--- config.mk ---
export PLATFORM = ihp-sg13g2
export DESIGN_NAME = seg7_sequence_decoder
export DESIGN_NICKNAME = d
export VERILOG_FILES = /design/src/rtl/seg7_sequence_decoder.sv
export SDC_FILE = /design/constraint.sdc
export NUM_CORES = 1
export LEC_CHECK = 0
export ABC_AREA = 1
export BUFFER_PORTS_ARGS = -buffer_cell sg13g2_buf_2
export CORE_UTILIZATION = 48
export DETAILED_ROUTE_END_ITERATION = 10
export PLACE_DENSITY_LB_ADDON = 0.15
export SLEW_MARGIN = 20
export SYNTH_ARGS = -nofsm -noshare
export SYNTH_HDL_FRONTEND = slang
export SYNTH_SLANG_ARGS = --single-unit
--- constraint.sdc ---
create_clock -name clk -period 1.8 [get_ports clk]
set_input_delay 0 -clock clk [delete_from_list [all_inputs] [get_ports clk]]
set_output_delay 0 -clock clk [all_outputs]
set_load 0.1 [all_outputs]
--- src/rtl/seg7_sequence_decoder.sv ---
// rtl/seg7_sequence_decoder.sv - debounced 7-segment pattern decoder with name-sequence tracker
module seg7_sequence_decoder #(
  parameter int STABLE_CYCLES = 4
) (
  input  logic       clk,
  input  logic       rst_n,
  input  logic [7:0] seg_in,
  output logic [3:0] code_out,
  output logic       code_valid,
  output logic [3:0] seq_pos,
  output logic       locked,
  output logic       seq_done,
  output logic [3:0] err_count
);

  typedef enum logic {IDLE, TRACK} state_t;

  localparam logic [3:0] CNT_MAX = 4'(STABLE_CYCLES - 1);
  localparam logic [3:0] CODE_BLANK = 4'd8;
  localparam logic [3:0] LAST_POS = 4'd13;

  state_t     state, state_next;
  logic [7:0] s1, s2, cand, last;
  logic [3:0] cnt, cnt_next;
  logic       accept;
  logic [3:0] dec_code, exp_code;
  logic [3:0] pos_next, err_next;
  logic       done_next;

  // Counter saturates at CNT_MAX; accept fires on the edge the count reaches it.
  always_comb begin
    cnt_next = 4'd0;
    if (s2 == cand) begin
      cnt_next = (cnt == CNT_MAX) ? CNT_MAX : cnt + 4'd1;
    end
    accept = (s2 == cand) && (cnt_next == CNT_MAX) && (cand != last);
  end

  always_comb begin
    case (cand)
      8'h80:   dec_code = 4'd0;
      8'h5B:   dec_code = 4'd1;
      8'h4F:   dec_code = 4'd2;
      8'h15:   dec_code = 4'd3;
      8'h7E:   dec_code = 4'd4;
      8'h0E:   dec_code = 4'd5;
      8'h5F:   dec_code = 4'd6;
      8'h3E:   dec_code = 4'd7;
      8'h00:   dec_code = 4'd8;
      default: dec_code = 4'd15;
    endcase
  end

  // Marker, S, E, n, O, L, G, U, L, G, O, n, U, L
  always_comb begin
    case (seq_pos)
      4'd0:    exp_code = 4'd0;
      4'd1:    exp_code = 4'd1;
      4'd2:    exp_code = 4'd2;
      4'd3:    exp_code = 4'd3;
      4'd4:    exp_code = 4'd4;
      4'd5:    exp_code = 4'd5;
      4'd6:    exp_code = 4'd6;
      4'd7:    exp_code = 4'd7;
      4'd8:    exp_code = 4'd5;
      4'd9:    exp_code = 4'd6;
      4'd10:   exp_code = 4'd4;
      4'd11:   exp_code = 4'd3;
      4'd12:   exp_code = 4'd7;
      4'd13:   exp_code = 4'd5;
      default: exp_code = 4'd15;
    endcase
  end

  always_comb begin
    state_next = state;
    pos_next   = seq_pos;
    err_next   = err_count;
    done_next  = 1'b0;
    if (accept && dec_code != CODE_BLANK) begin
      case (state)
        IDLE: begin
          if (dec_code == 4'd0) begin
            state_next = TRACK;
            pos_next   = 4'd1;
          end
        end
        TRACK: begin
          if (dec_code == exp_code) begin
            if (seq_pos == LAST_POS) begin
              pos_next  = 4'd0;
              done_next = 1'b1;
            end else begin
              pos_next = seq_pos + 4'd1;
            end
          end else begin
            err_next = (err_count == 4'd15) ? 4'd15 : err_count + 4'd1;
            if (dec_code == 4'd0) begin
              pos_next = 4'd1;
            end else begin
              state_next = IDLE;
              pos_next   = 4'd0;
            end
          end
        end
        default: begin
          state_next = IDLE;
          pos_next   = 4'd0;
        end
      endcase
    end
  end

  always_ff @(posedge clk or negedge rst_n) begin
    if (!rst_n) begin
      s1         <= 8'h00;
      s2         <= 8'h00;
      cand       <= 8'h00;
      cnt        <= 4'd0;
      last       <= 8'h00;
      code_out   <= 4'd0;
      code_valid <= 1'b0;
      state      <= IDLE;
      seq_pos    <= 4'd0;
      err_count  <= 4'd0;
      seq_done   <= 1'b0;
    end else begin
      s1         <= seg_in;
      s2         <= s1;
      cand       <= s2;
      cnt        <= cnt_next;
      code_valid <= accept;
      if (accept) begin
        last     <= cand;
        code_out <= dec_code;
      end
      state     <= state_next;
      seq_pos   <= pos_next;
      err_count <= err_next;
      seq_done  <= done_next;
    end
  end

  assign locked = (state == TRACK);

endmodule

# Word level (Yosys, flattened, before mapping)
# Memory sizes are Yosys's and may differ from the RTL's.
# Cells that the tools add are included.
# op_classes
n_eq_ne	17
bitwise	2
addsub	3
mux	16
n_reduce_logical	7
# ops
operator	count
4-bit one-hot mux with 9 select lines	1
8-bit by 7-bit == test with 1-bit output (second input constant)	4
4-bit 2-to-1 mux	6
4-bit by 1-bit adder with 4-bit output (second input constant)	3
4-bit by 2-bit == test with 1-bit output (second input constant)	2
4-bit == test (second input constant)	2
8-bit by 4-bit == test with 1-bit output (second input constant)	1
8-bit by 5-bit == test with 1-bit output (second input constant)	1
8-bit by 6-bit == test with 1-bit output (second input constant)	1
8-bit == test	1
8-bit == test (second input constant)	1
8-bit logical NOT	1
8-bit != test	1
4-bit one-hot mux with 2 select lines	1
1-bit 2-to-1 mux	7
4-bit == test	1
4-bit logical NOT	1
4-bit != test (second input constant)	1
1-bit logical AND	3
3-bit AND reduction	1
2-bit != test (second input constant)	1
1-bit inverter	2
1-bit one-hot mux with 2 select lines	1
2-bit AND reduction	1
# word_totals
input_bits	10
output_inout_bits	15
register_bits	51
romBits	64
elab_cells	57
n_memories	1
# memory_table
memory	depth	word_bits	rd	rd_clocked_by_memory_dff	write_ports	line_no	source
(no name shown)	16	4	1	0	0	56	case (seq_pos)

# Longest topological paths before layout
# Gate-level depths: netlist of run 1.
# depth
ltp_word	8
ltp_mapped	14
ltp_nobuf	14

# Worst setup path before layout of run 1
# OpenSTA, ideal clock, no wires.
# synth_timing
kind	register -> register
startpoint	register seq_pos[3]
endpoint	register err_count[0]
required_ns	1.673
arrival_ns	1.396
setup_ns	0.127
slack_ns	0.277
path_stages_with_launch	12
cell_sequence	dfrbpq_1 > inv_1 > nor2_1 > a21o_1 > nand2_1 > inv_1 > nand3_1 > nand2_1 > nand3_1 > nand2_2 > nand2_1 > o21ai_1
# synth_via
elab_chain_len	4
# synth_rtl
element	line_no	source
start, declared	10	output logic [3:0] seq_pos,
start signal, assigned	138	seq_pos <= pos_next;
memory 16 x 4 bit	--	
4-bit == test	89	if (dec_code == exp_code) begin
1-bit inverter (no line)	--	
3-bit AND reduction (no line)	--	
end signal, assigned	139	err_count <= err_next;
end, declared	13	output logic [3:0] err_count
# Every way passes these cells.
# A chain may end at the register's enable or synchronous reset.

# Worst setup path in the final report of run 1
# layout_timing
startpoint	register cand[4]
endpoint	register err_count[2]
# layout_via
elab_chain_len	7
word_cells_on_any_way	21
cone_classes	eq/ne (13); mux (2); bitwise (1); reduce/logical (5)
# layout_rtl
element	line_no	source
start, declared	23	logic [7:0] s1, s2, cand, last;
start signal, assigned	118	cand <= 8'h00;
start signal, assigned	130	cand <= s2;
branches (longest 6 deep; another with 4-bit one-hot mux with 9 select lines)	--	
3-bit AND reduction (no line) *	--	
# Mark *: on every way between the ends.

==> summary.md, run 1 <==
| Metric | Value |
|---|---|
| Die area | `16900 sq um` |
| RePlAce Congestion | `0.460` |
| Fmax | `662 MHz` |
| Syn_nets | `about 270` |
| Via count | `roughly 1700` |
| Fin area | `4900 sq um` |
| Post-CTS Setup Repair Bufs | `0` |
| Launch point of the worst reg-to-reg path | `cand[4]` |
| Total Neg Setup Slack | `0 ps` |
| Drt pass-1 iters | `4` |
| Sink Count | `51` |
| Post-synthesis register bit count | `51` |
| Syn. warnings | `1` |
| Crit Path Category | `flip-flop to flip-flop` |
| Die width | `about 130 microns` |
| Final wirelength | `~6000 microns` |
| First-pass GRT wire length | `roughly 10000 microns` |
| Clk_skew | `about 6.8 ps` |
| # rows | `24` |
| Total track usage | `0.0545` |
| Congestion Overflow GR | `0` |
| CORE AREA | `around 8600 sq um` |
| Final setup vio count | `0` |
| CP max FO | `6` |
| CP startpoint | `cand[4]` |
| Antenna Violating Nets Remaining | `0` |
| Syn Area/Cell | `about 17 sq um` |
| Root Buffer | `buf_4` |
| Count of pins over their slew limit | `0` |
| Commonest non-fill, non-tap cell in the layout | `nand2_1` |
| Port Buffers | `24` |
| Area delta synth->final | `13.2%` |
| Core Util, Final | `0.571` |
| Main synth FF type | `dfrbpq_1` |
| Number of max-cap violations | `0` |
| H-tree depth | `3` |
| Placed cell area | `4610 sq um` |
| N_taps | `0` |
| Vias in the first global route | `1799` |
| Drt first-iter violations | `between 80 and 90` |
| # nets final | `roughly 320` |
| # IOs | `25` |
| Leak | `253 nW` |
| RSZ-0062 raised after global routing | `no` |
| Worst slew margin | `0.914` |
| Commonest cells after routing, fill and taps aside | `nand2_1, dfrbpq_1, nor2_1` |
| Slew @ Worst Pin | `approximately 220 ps` |
| Sequential fraction of the synthesis area | `0.578` |
| Power Density | `roughly 420 nW/um^2` |
| Clock slew at the register clock pins of the worst setup and hold paths | `50 ps` |
| Die height | `~130 microns` |
| Fin crit period | `around 1500 ps` |
| Netlist cell types | `26` |
| ANT cells | `0` |
| Crit. End Element | `flip-flop` |
| Crit path arrival time | `approximately 1600 ps` |
| Clock tree from TritonCTS | `done` |
| Status | `completed` |
| DR vias/cell | `between 5 and 6` |
| Routed len/inst | `around 20 microns` |
| Fin. Hold Viols | `0` |
| Startpoint types | `flip-flop` |
| Fraction of layout cells with a size suffix above 1 | `0.145` |
| Initial antenna violation count | `0` |
| Pin count of the biggest net entering global routing | `9` |
| FF/Latch Area | `roughly 2500 sq um` |
| DRT Metal2 WL | `3230 microns` |
| Metal3 wire length | `2820 microns` |
| Inserted Clock Buffers | `9` |
| Filler cell count | `around 480` |
| Min-delay worst type | `input pin to asynchronous set/reset pin` |
| Post-synthesis cell area | `4320 sq um` |
| Post-synthesis instance total | `256` |
| Worst skew pair latency | `approximately 230 ps` |
| Period utilization | `0.839` |
| VDD IR max | `about 8.8 mV` |
| Multi-input gate area | `roughly 1700 sq um` |
| Initial core utilization | `0.504` |
| Clock buffer depth | `2` |
| CP required | `about 1900 ps` |
| Max-fanout violation count | `0` |
| DRC Markers | `0` |
| Estimated wirelength of the detail-placed design | `around 4700 microns` |
| DR WL Metal4 | `approximately 110 microns` |
## cell type report
| cell class | count | share of cell area |
|---|---|---|
| Clock inverter | 5 | 0.00556 |
| Timing Repair Buffer | 42 | 0.0860 |
| Multi-Input combinational cell | 177 | 0.340 |
| Inverter | 27 | 0.0315 |
| Sequential cell | 51 | 0.510 |
| Clock buffer | 9 | 0.0267 |
## power breakdown
part | internal (mW) | switching [mW]
registers | 1.53 | 0.0133
clock network | 0.192 | 0.237
logic | 0.0331 | 0.0349
total | 1.76 | 0.286
## sequential cells by signal, summed over array words and instances (netlist names)
| name | count |
|---|---|
| cand | 8 |
| last | 8 |
| s1 | 8 |
| s2 | 8 |
| cnt | 4 |
| code_out | 4 |
| err_count | 4 |
| seq_pos | 4 |
| code_valid | 1 |
| locked | 1 |
| seq_done | 1 |
## worst paths after layout
path	slack (ps)	depth (start not counted)	to
max reg2reg	290	14	err_count[2]
min	150	2	cnt[2]
max in group asynchronous	1340	3	last[7]
max	290	14	err_count[2]
min reg2reg	190	0	s2[3]
min in group clk	190	0	s2[3]
## cells in the mapped netlist, types with 2 or more instances
library cell  count  area, sq um
inv_1            25          136
nand3b_1          2         25.4
nand4_1           2         21.8
mux2_1            6          109
nand2b_1          3         27.2
nor2_2            3         32.7
nand2_1          60          435
nand2_2           6         65.3
nor2b_1           3         27.2
a21oi_1           4         36.3
a21o_1            2         25.4
dfrbpq_1         51         2500
nand3_1          10         90.7
nor3_1            6         54.4
o21ai_1          12          109
xnor2_1          16          232
xor2_1            6         87.1
nor2_1           31          225
## timing repair
| item | 4_1_cts | 5_1_grt |
|---|---|---|
| hold endpoints to repair | 8 | 0 |
| gates resized for setup | 0 | 0 |
| hold buffers | 8 | 0 |
## worst max-delay path, cell delays in order (launching register included)
cell and delay (ps):
dfrbpq_1 260, nor2_1 70, inv_1 60, nor2_1 40, nand2_1 60, nand2_1 90, nor2_2 110, nand2_2 100
nand2_1 80, nand2_1 60, nand2_1 60, nand3_1 180, nand2_2 110, nand2_1 70, o21ai_1 40
## layer usage
layer,part of all wire,global-route usage,vias to the layer above
Metal4,0.018,0.000826,0
Metal3,0.46,0.0875,21
Metal1,-,-,960
Metal5,0,0,-
Metal2,0.52,0.136,718
## logic make-up after synthesis
| group | Yosys count | synth area share |
|---|---|---|
| buffers and inverters | 28 | 0.0373 |
| and+or+nand+nor | 130 | 0.244 |
| DFF | 51 | 0.578 |
| muxes | 6 | 0.0252 |
| xor gates and xnor gates | 22 | 0.0739 |
| AOI/OAI and AO/OA | 19 | 0.0420 |
## through the flow
step,cells,worst slack [ps],power [mW],hold WS [ps]
3_5_place_dp,289,292,1.63,90.9
2_1_floorplan,256,277,1.59,32.2
3_3_place_gp,289,298,1.62,90.9
4_1_cts,311,268,2.07,149
6_report,311,289,2.05,152
5_1_grt,311,35.8,2.11,147
Power figures use the tool's default switching activity.
==> inputs of run 2 (changes only) <==
ABC_AREA = 0   (was 1)
clock period = 1.2 ns   (was 1.8 ns; I/O delays follow)
==> run 2 against run 1 <==
  * The run now ends with setup timing unresolved
  * First-iteration DRC count increased by 71%
  * Area after synthesis increased by 9.2%
  * Non-clock buffer count increased by 118
  * Critical endpoint is now err_count[1]
  * Highest routed layer unchanged
==> summary.md, run 2 <==
| Metric | Value |
|---|---|
| Area delta synth->final | `32.9%` |
| N_taps | `0 (unchanged)` |
| Commonest cells after routing, fill and taps aside | `buf_1, buf_2, dfrbpq_1` |
| Switching Fraction | `0.153 (+0.0132)` |
| Crit. End Element | `flip-flop` |
| Sink Count | `51 (unchanged)` |
| Metal3 wire length | `3860 microns (+37%)` |
| CP max FO | `6 (unchanged)` |
| Setup slack after layout | `-460 ps (-750 ps)` |
| Int Pwr | `2.70 mW (+53%)` |
| Startpoint types | `flip-flop` |
| Reg power frac | `0.731 (-0.025)` |
| DR WL Metal4 | `222 microns (+100%)` |
| Post-synthesis register bit count | `51 (unchanged)` |
| Fin crit period | `1660 ps (+150 ps)` |
| Worst skew pair latency | `240 ps (about the same)` |
| Power Density | `508 nW/um^2 (+21%)` |
| Pin count of the biggest net entering global routing | `9 (unchanged)` |
| Fraction of layout cells with a size suffix above 1 | `0.258 (+0.113)` |
| Count leader, synth | `dfrbpq_1` |
| Leak | `230 nW (-9.0%)` |
| RSZ-0062 raised after global routing | `yes` |
| Total track usage | `0.0698 (+0.0153)` |
| Min-delay worst type | `flip-flop to flip-flop` |
| Crit Path Category | `flip-flop to flip-flop` |
| Synth area leader | `dfrbpq_1` |
| Drt first-iter violations | `144 (+71%)` |
| Number of max-cap violations | `0 (unchanged)` |
| # rows | `25 (+4.2%)` |
| WHS | `198 ps (+46.4 ps)` |
| Slew @ Worst Pin | `218 ps (+1.58 ps)` |
| Commonest non-fill, non-tap cell in the layout | `buf_1` |
| Die height | `134 microns (+3.3%)` |
| H-tree depth | `3 (unchanged)` |
| Root Buffer | `buf_4` |
| Psw | `487 uW (+70%)` |
| Initial core utilization | `0.505 (+0.00122)` |
| DRT Metal2 WL | `4700 microns (+45%)` |
| Fin. Hold Viols | `0 (unchanged)` |
| Ranking of synthesized cells by area | `dfrbpq_1, nand2_1, mux2_1, xor2_1, nor2_1` |
| Worst slew margin | `0.913 (about the same)` |
| R2r setup slk | `-460 ps (-750 ps)` |
| Fmax | `602 MHz (-9.0%)` |
| Status | `complete, but fails checks` |
| Clock buffer depth | `2 (unchanged)` |
| CP required | `1320 ps (-580 ps)` |
| Max-fanout violation count | `0 (unchanged)` |
| Routed len/inst | `21.0 microns (+5.7%)` |
| Count of pins over their slew limit | `0 (unchanged)` |
| Estimated wirelength of the detail-placed design | `6050 microns (+28%)` |
| Clk_skew | `8.99 ps (+2.22 ps)` |
| ANT cells | `0 (unchanged)` |
| DR vias/cell | `5.53 (+1.3%)` |
| Die area | `18000 sq um (+6.7%)` |
| # nets final | `424 (+33%)` |
| Clock slew at the register clock pins of the worst setup and hold paths | `50 ps (about the same)` |
| Via count | `2319 (+36%)` |
| Die width | `134 microns (+3.3%)` |
| Clock tree from TritonCTS | `done` |
| Clock group share of total power | `0.219 (+0.009)` |
| VDD IR max | `7.82 mV (-11%)` |
| Final setup vio count | `22 (+22)` |
| Netlist cell types | `34 (+31%)` |
| First-pass GRT wire length | `14100 microns (+35%)` |
| Period utilization | `1.38 (+0.544)` |
| Failing checks | `setup timing` |
| RePlAce Congestion | `0.466 (+1.2%)` |
| Sequential fraction of the synthesis area | `0.529 (-0.0486)` |
| Vias in the first global route | `2447 (+36%)` |
| # IOs | `25 (unchanged)` |
| Antenna Violating Nets Remaining | `0 (unchanged)` |
| Inserted Clock Buffers | `9 (unchanged)` |
| Post-synthesis cell area | `4720 sq um (+9.2%)` |
| Filler cell count | `455 (-4.4%)` |
| Drt pass-1 iters | `4 (unchanged)` |
| Port Buffers | `24 (unchanged)` |
| Post-synthesis instance total | `255 (-0.39%)` |
| DRC Markers | `0 (unchanged)` |
| Syn Area/Cell | `18.5 sq um (+9.6%)` |
| Crit path arrival time | `1780 ps (+160 ps)` |
| Comb pwr share | `0.051 (+0.018)` |
| Worst slack at placement | `-397 ps (-689 ps)` |
| CORE AREA | `9340 sq um (+8.9%)` |
| Synth top cells by count | `dfrbpq_1, nand2_1, nor2_1` |
| Initial antenna violation count | `0 (unchanged)` |
| Main synth FF type | `dfrbpq_1` |
| Syn. warnings | `1 (unchanged)` |
| Syn_nets | `265 (-0.38%)` |
| Synth top area share | `0.529 (-0.0486)` |
| Final wirelength | `8780 microns (+42%)` |
| Congestion Overflow GR | `0 (unchanged)` |
[run 2: changes by cell type in the layout (fill, tap and decap cells not counted), sizes merged, moves of 6 or more]
cell	change
a21o	+6
a21oi	+12
buf	+119
inv	-15
mux2	+8
nand2	-39
nor2	-15
xnor2	-7
[run 2: final cells by class]
| class | instances | area [sq um] | share of cell area |
|---|---|---|---|
| multi-input combinational | 180 | 2090 | 0.333 |
| inverter | 12 | 65.3 | 0.0104 |
| timing repair buffer | 160 | 1430 | 0.228 |
| sequential | 51 | 2520 | 0.402 |
| clock inverter | 5 | 27.2 | 0.00434 |
| clock buffer | 11 | 145 | 0.0231 |
[run 2: what timing repair did]
item                       4_1_cts  5_1_grt
hold buffers                     9        0
setup buffers                   23       13
hold endpoints to repair        11        0
resized for setup               15       29
setup endpoints to repair       22       23
pin swaps                       22       17
[run 2: per-stage QoR]
| stage | instances | setup TNS [ps] | power, mW | cell area (sq um) | utilization |
|---|---|---|---|---|---|
| global route | 419 | -9590 | 3.30 | 6270 | 0.671 |
| finish | 419 | -7160 | 3.19 | 6270 | 0.671 |
| global placement | 359 | -5310 | 2.47 | 5470 | 0.586 |
| detailed placement | 359 | -5730 | 2.47 | 5470 | 0.586 |
| CTS | 407 | -5100 | 3.20 | 6020 | 0.644 |
| floorplan | 255 | -2940 | 2.42 | 4800 | - |
[run 2: power groups by stage]
| stage | sequential [mW] | combinational (mW) | clock [mW] |
|---|---|---|---|
| after detailed placement | 2.35 | 0.119 | 0 |
| after CTS | 2.32 | 0.150 | 0.724 |
| after global routing | 2.33 | 0.178 | 0.794 |
| final | 2.33 | 0.161 | 0.696 |
| after global placement | 2.35 | 0.118 | 0 |
| after floorplan | 2.35 | 0.0712 | 0 |
[run 2: path summary, 6_finish.rpt]
| path | start | endpoint | cells past startpoint |
|---|---|---|---|
| worst max-delay path | cand[3] | err_count[1] | 12 |
| worst min-delay path | s1[6] | s2[6] | 0 |
| worst max register to register | cand[3] | err_count[1] | 12 |
| worst min register to register | s1[6] | s2[6] | 0 |
| max in group asynchronous | rst_n | last[4] | 4 |
| min in group asynchronous | rst_n | last[7] | 2 |
[run 2: layer usage]
metal   GRT usage  up-vias  share of wire
Metal5          0        -              0
Metal4          0        0          0.025
Metal3      0.112       43           0.44
Metal2      0.174     1032           0.53
Metal1          -     1244              -
[run 2: worst max-delay path: stages (launching register included)]
cell and delay, ps:
dfrbpq_2 230, nand4_1 200, buf_2 140, a21oi_2 70, nor2_2 40, buf_2 80, nand3_1 40, o21ai_1 70
buf_1 80, o21ai_1 180, nand4_1 170, buf_2 120, mux2_1 130
[run 2: cells by family (layout without fill, tap and decap cells)]
family | Yosys count | in the layout | share of synthesized area
simple gates | 107 | 107 | 0.214
flops | 51 | 51 | 0.529
compound gates | 40 | 40 | 0.0892
buf+inv | 24 | 188 | 0.0534
xor+xnor | 19 | 19 | 0.0584
mux | 14 | 14 | 0.0557
==> inputs of run 3 (changes only) <==
SETUP_SLACK_MARGIN = 0.02   (was unset)
==> run 3 against run 2 <==
  * Clock-buffer cell count stayed put
  * Critical path depth fell by 3
  * Critical path type unchanged
  * Fmax is 4.6% higher
  * Combinational power about the same
  * The run still ends with setup timing unresolved
  * Highest routed layer unchanged
  * Largest power group unchanged
  * Worst setup slack improved by 74 ps
  * Sequential share of layout area increased by 0.42 points
  * Register-to-register slack better by 70 ps
  * Sequential cell count stayed put
  * Total power decreased by 0.31%
  * Via count down 3.7%
==> summary.md, run 3 (synthesis gave the netlist of run 2 again) <==
| Metric | Value |
|---|---|
| Via count | `2233 (-3.7%)` |
| CP max FO | `6 (unchanged)` |
| Worst slack at placement | `-372 ps (+25.9 ps)` |
| # nets final | `411 (-3.1%)` |
| Period utilization | `1.32 (-0.0613)` |
| Slew @ Worst Pin | `236 ps (+17.9 ps)` |
| CP required | `1320 ps (about the same)` |
| CORE AREA | `9340 sq um (unchanged)` |
| Multi-input gate area | `2040 sq um (-2.3%)` |
| Inserted Clock Buffers | `9 (unchanged)` |
| Clock group share of total power | `0.216 (-0.003)` |
| Port Buffers | `24 (unchanged)` |
| Clock buffer depth | `2 (unchanged)` |
| Crit path arrival time | `1710 ps (-70 ps)` |
| DRC Markers | `0 (unchanged)` |
| Initial core utilization | `0.505 (unchanged)` |
| Drt pass-1 iters | `4 (unchanged)` |
| Worst slew margin | `0.906 (-0.00715)` |
| Fmax | `630 MHz (+4.6%)` |
| Antenna Violating Nets Remaining | `0 (unchanged)` |
| Number of max-cap violations | `0 (unchanged)` |
| Startpoint types | `flip-flop` |
| Total track usage | `0.0690 (-0.000737)` |
| Root Buffer | `buf_4` |
| H-tree depth | `3 (unchanged)` |
| Sink Count | `51 (unchanged)` |
| Psw | `474 uW (-2.7%)` |
| Worst skew pair latency | `240 ps (about the same)` |
| Fraction of layout cells with a size suffix above 1 | `0.234 (-0.0238)` |
| Count of pins over their slew limit | `0 (unchanged)` |
| Die area | `18000 sq um (unchanged)` |
| Routed len/inst | `20.8 microns (-0.84%)` |
| Area delta synth->final | `31.5%` |
| Crit. End Element | `flip-flop` |
| Estimated wirelength of the detail-placed design | `6240 microns (+3.1%)` |
| Drt first-iter violations | `112 (-22%)` |
| Vias in the first global route | `2308 (-5.7%)` |
| Failing checks | `setup timing` |
| Clk_skew | `11.4 ps (+2.40 ps)` |
| ANT cells | `0 (unchanged)` |
| Clock slew at the register clock pins of the worst setup and hold paths | `60 ps (about the same)` |
| Commonest cells after routing, fill and taps aside | `buf_1, dfrbpq_1, buf_2` |
| Pin count of the biggest net entering global routing | `9 (unchanged)` |
| Power after layout | `3.18 mW (-0.31%)` |
| VDD IR max | `4.14 mV (-47%)` |
| Filler cell count | `467 (+2.6%)` |
| Reg power frac | `0.733 (+0.002)` |
| Die width | `134 microns (unchanged)` |
| Final wirelength | `8440 microns (-3.9%)` |
| Setup slack after layout | `-387 ps (+73.5 ps)` |
| DR vias/cell | `5.50 (-0.63%)` |
| # IOs | `25 (unchanged)` |
| Commonest non-fill, non-tap cell in the layout | `buf_1` |
| Clock tree from TritonCTS | `done` |
| # rows | `25 (unchanged)` |
| Power Density | `512 nW/um^2 (+0.74%)` |
| Switching Fraction | `0.149 (-0.00361)` |
| RSZ-0062 raised after global routing | `yes` |
| FF/Latch Area | `2520 sq um (unchanged)` |
| Die height | `134 microns (unchanged)` |
| N_taps | `0 (unchanged)` |
| Comb pwr share | `0.051 (about the same)` |
| Initial antenna violation count | `0 (unchanged)` |
| Leak | `234 nW (+1.5%)` |
| Status | `complete, but fails checks` |
| RePlAce Congestion | `0.466 (+0.15%)` |
| Fin. Hold Viols | `0 (unchanged)` |
| WHS | `190 ps (-8.49 ps)` |
| Min-delay worst type | `flip-flop to flip-flop` |
| Int Pwr | `2.70 mW (+0.12%)` |
| Final setup vio count | `22 (unchanged)` |
| First-pass GRT wire length | `14000 microns (-0.76%)` |
| Crit Path Category | `flip-flop to flip-flop` |
| Max-fanout violation count | `0 (unchanged)` |
| Fin crit period | `1590 ps (-73.5 ps)` |
| Congestion Overflow GR | `0 (unchanged)` |
-- run 3: changes by cell type in the layout (fill, tap and decap cells not counted), moves of 2 or more --
| cell | previous run | this run |
|---|---|---|
| nor3_1 | 3 | 6 |
| nor3_2 | 9 | 6 |
| inv_2 | 0 | 2 |
| inv_1 | 17 | 15 |
| buf_8 | 4 | 10 |
| buf_2 | 45 | 32 |
| buf_1 | 103 | 97 |
| a21oi_1 | 10 | 12 |
| a21oi_2 | 6 | 4 |
-- run 3: layout make-up --
type | instances | area share
Sequential cell | 51 | 0.406
Multi-Input combinational cell | 180 | 0.328
Timing Repair Buffer | 147 | 0.227
Clock buffer | 11 | 0.0234
Inverter | 12 | 0.0111
Clock inverter | 5 | 0.00438
-- run 3: metal layers --
metal	vias up	track usage	wire length (microns)
Metal1	1222	-	-
Metal2	977	0.176	4650
Metal3	34	0.108	3650
Metal4	0	0.000782	136
Metal5	-	0	0
-- run 3: worst paths after layout --
| check | startpoint | end | slack [ps] | cells past startpoint |
|---|---|---|---|---|
| worst max-delay path | cand[3] | err_count[1] | -390 | 9 |
| worst min-delay path | s1[5] | s2[5] | 190 | 0 |
| worst max register to register | cand[3] | err_count[1] | -390 | 9 |
| worst min register to register | s1[5] | s2[5] | 190 | 0 |
| max in group asynchronous | rst_n | last[5] | 460 | 4 |
| min in group asynchronous | rst_n | last[2] | 340 | 2 |
-- run 3: through the flow --
step / cells / instance area [sq um] / util / setup TNS, ps
after floorplan: 255 / 4840 / - / -2940
after global routing: 406 / 6210 / 0.664 / -8910
after CTS: 401 / 6070 / 0.650 / -5270
final: 406 / 6210 / 0.664 / -7210
after detailed placement: 362 / 5510 / 0.589 / -5720
after global placement: 362 / 5510 / 0.589 / -5670
-- run 3: worst max-delay path, cell delays in order (launching register included) --
cell      delay [ps]
dfrbpq_2         220
nor3_2           120
buf_1            110
nand3_1          210
and3_1           170
a21oi_2           70
a21oi_2          100
o21ai_1           90
nand4_1          210
mux2_1           170
-- run 3: power groups by stage --
stage          Sequential [mW]  Clock (mW)  Combinational, mW
3_3_place_gp              2.35           0              0.125
3_5_place_dp              2.36           0              0.128
4_1_cts                   2.33       0.716              0.154
6_report                  2.33       0.686              0.161
5_1_grt                   2.33       0.781              0.176
2_1_floorplan             2.35           0             0.0712
-- run 3: what timing repair did --
| action | in CTS | in global routing |
|---|---|---|
| gates resized for setup | 27 | 11 |
| endpoints found under the setup margin | 23 | 23 |
| setup buffers | 19 | 7 |
| hold buffers | 9 | 0 |
| endpoints found under the hold margin | 12 | 0 |
| pin swaps | 24 | 13 |
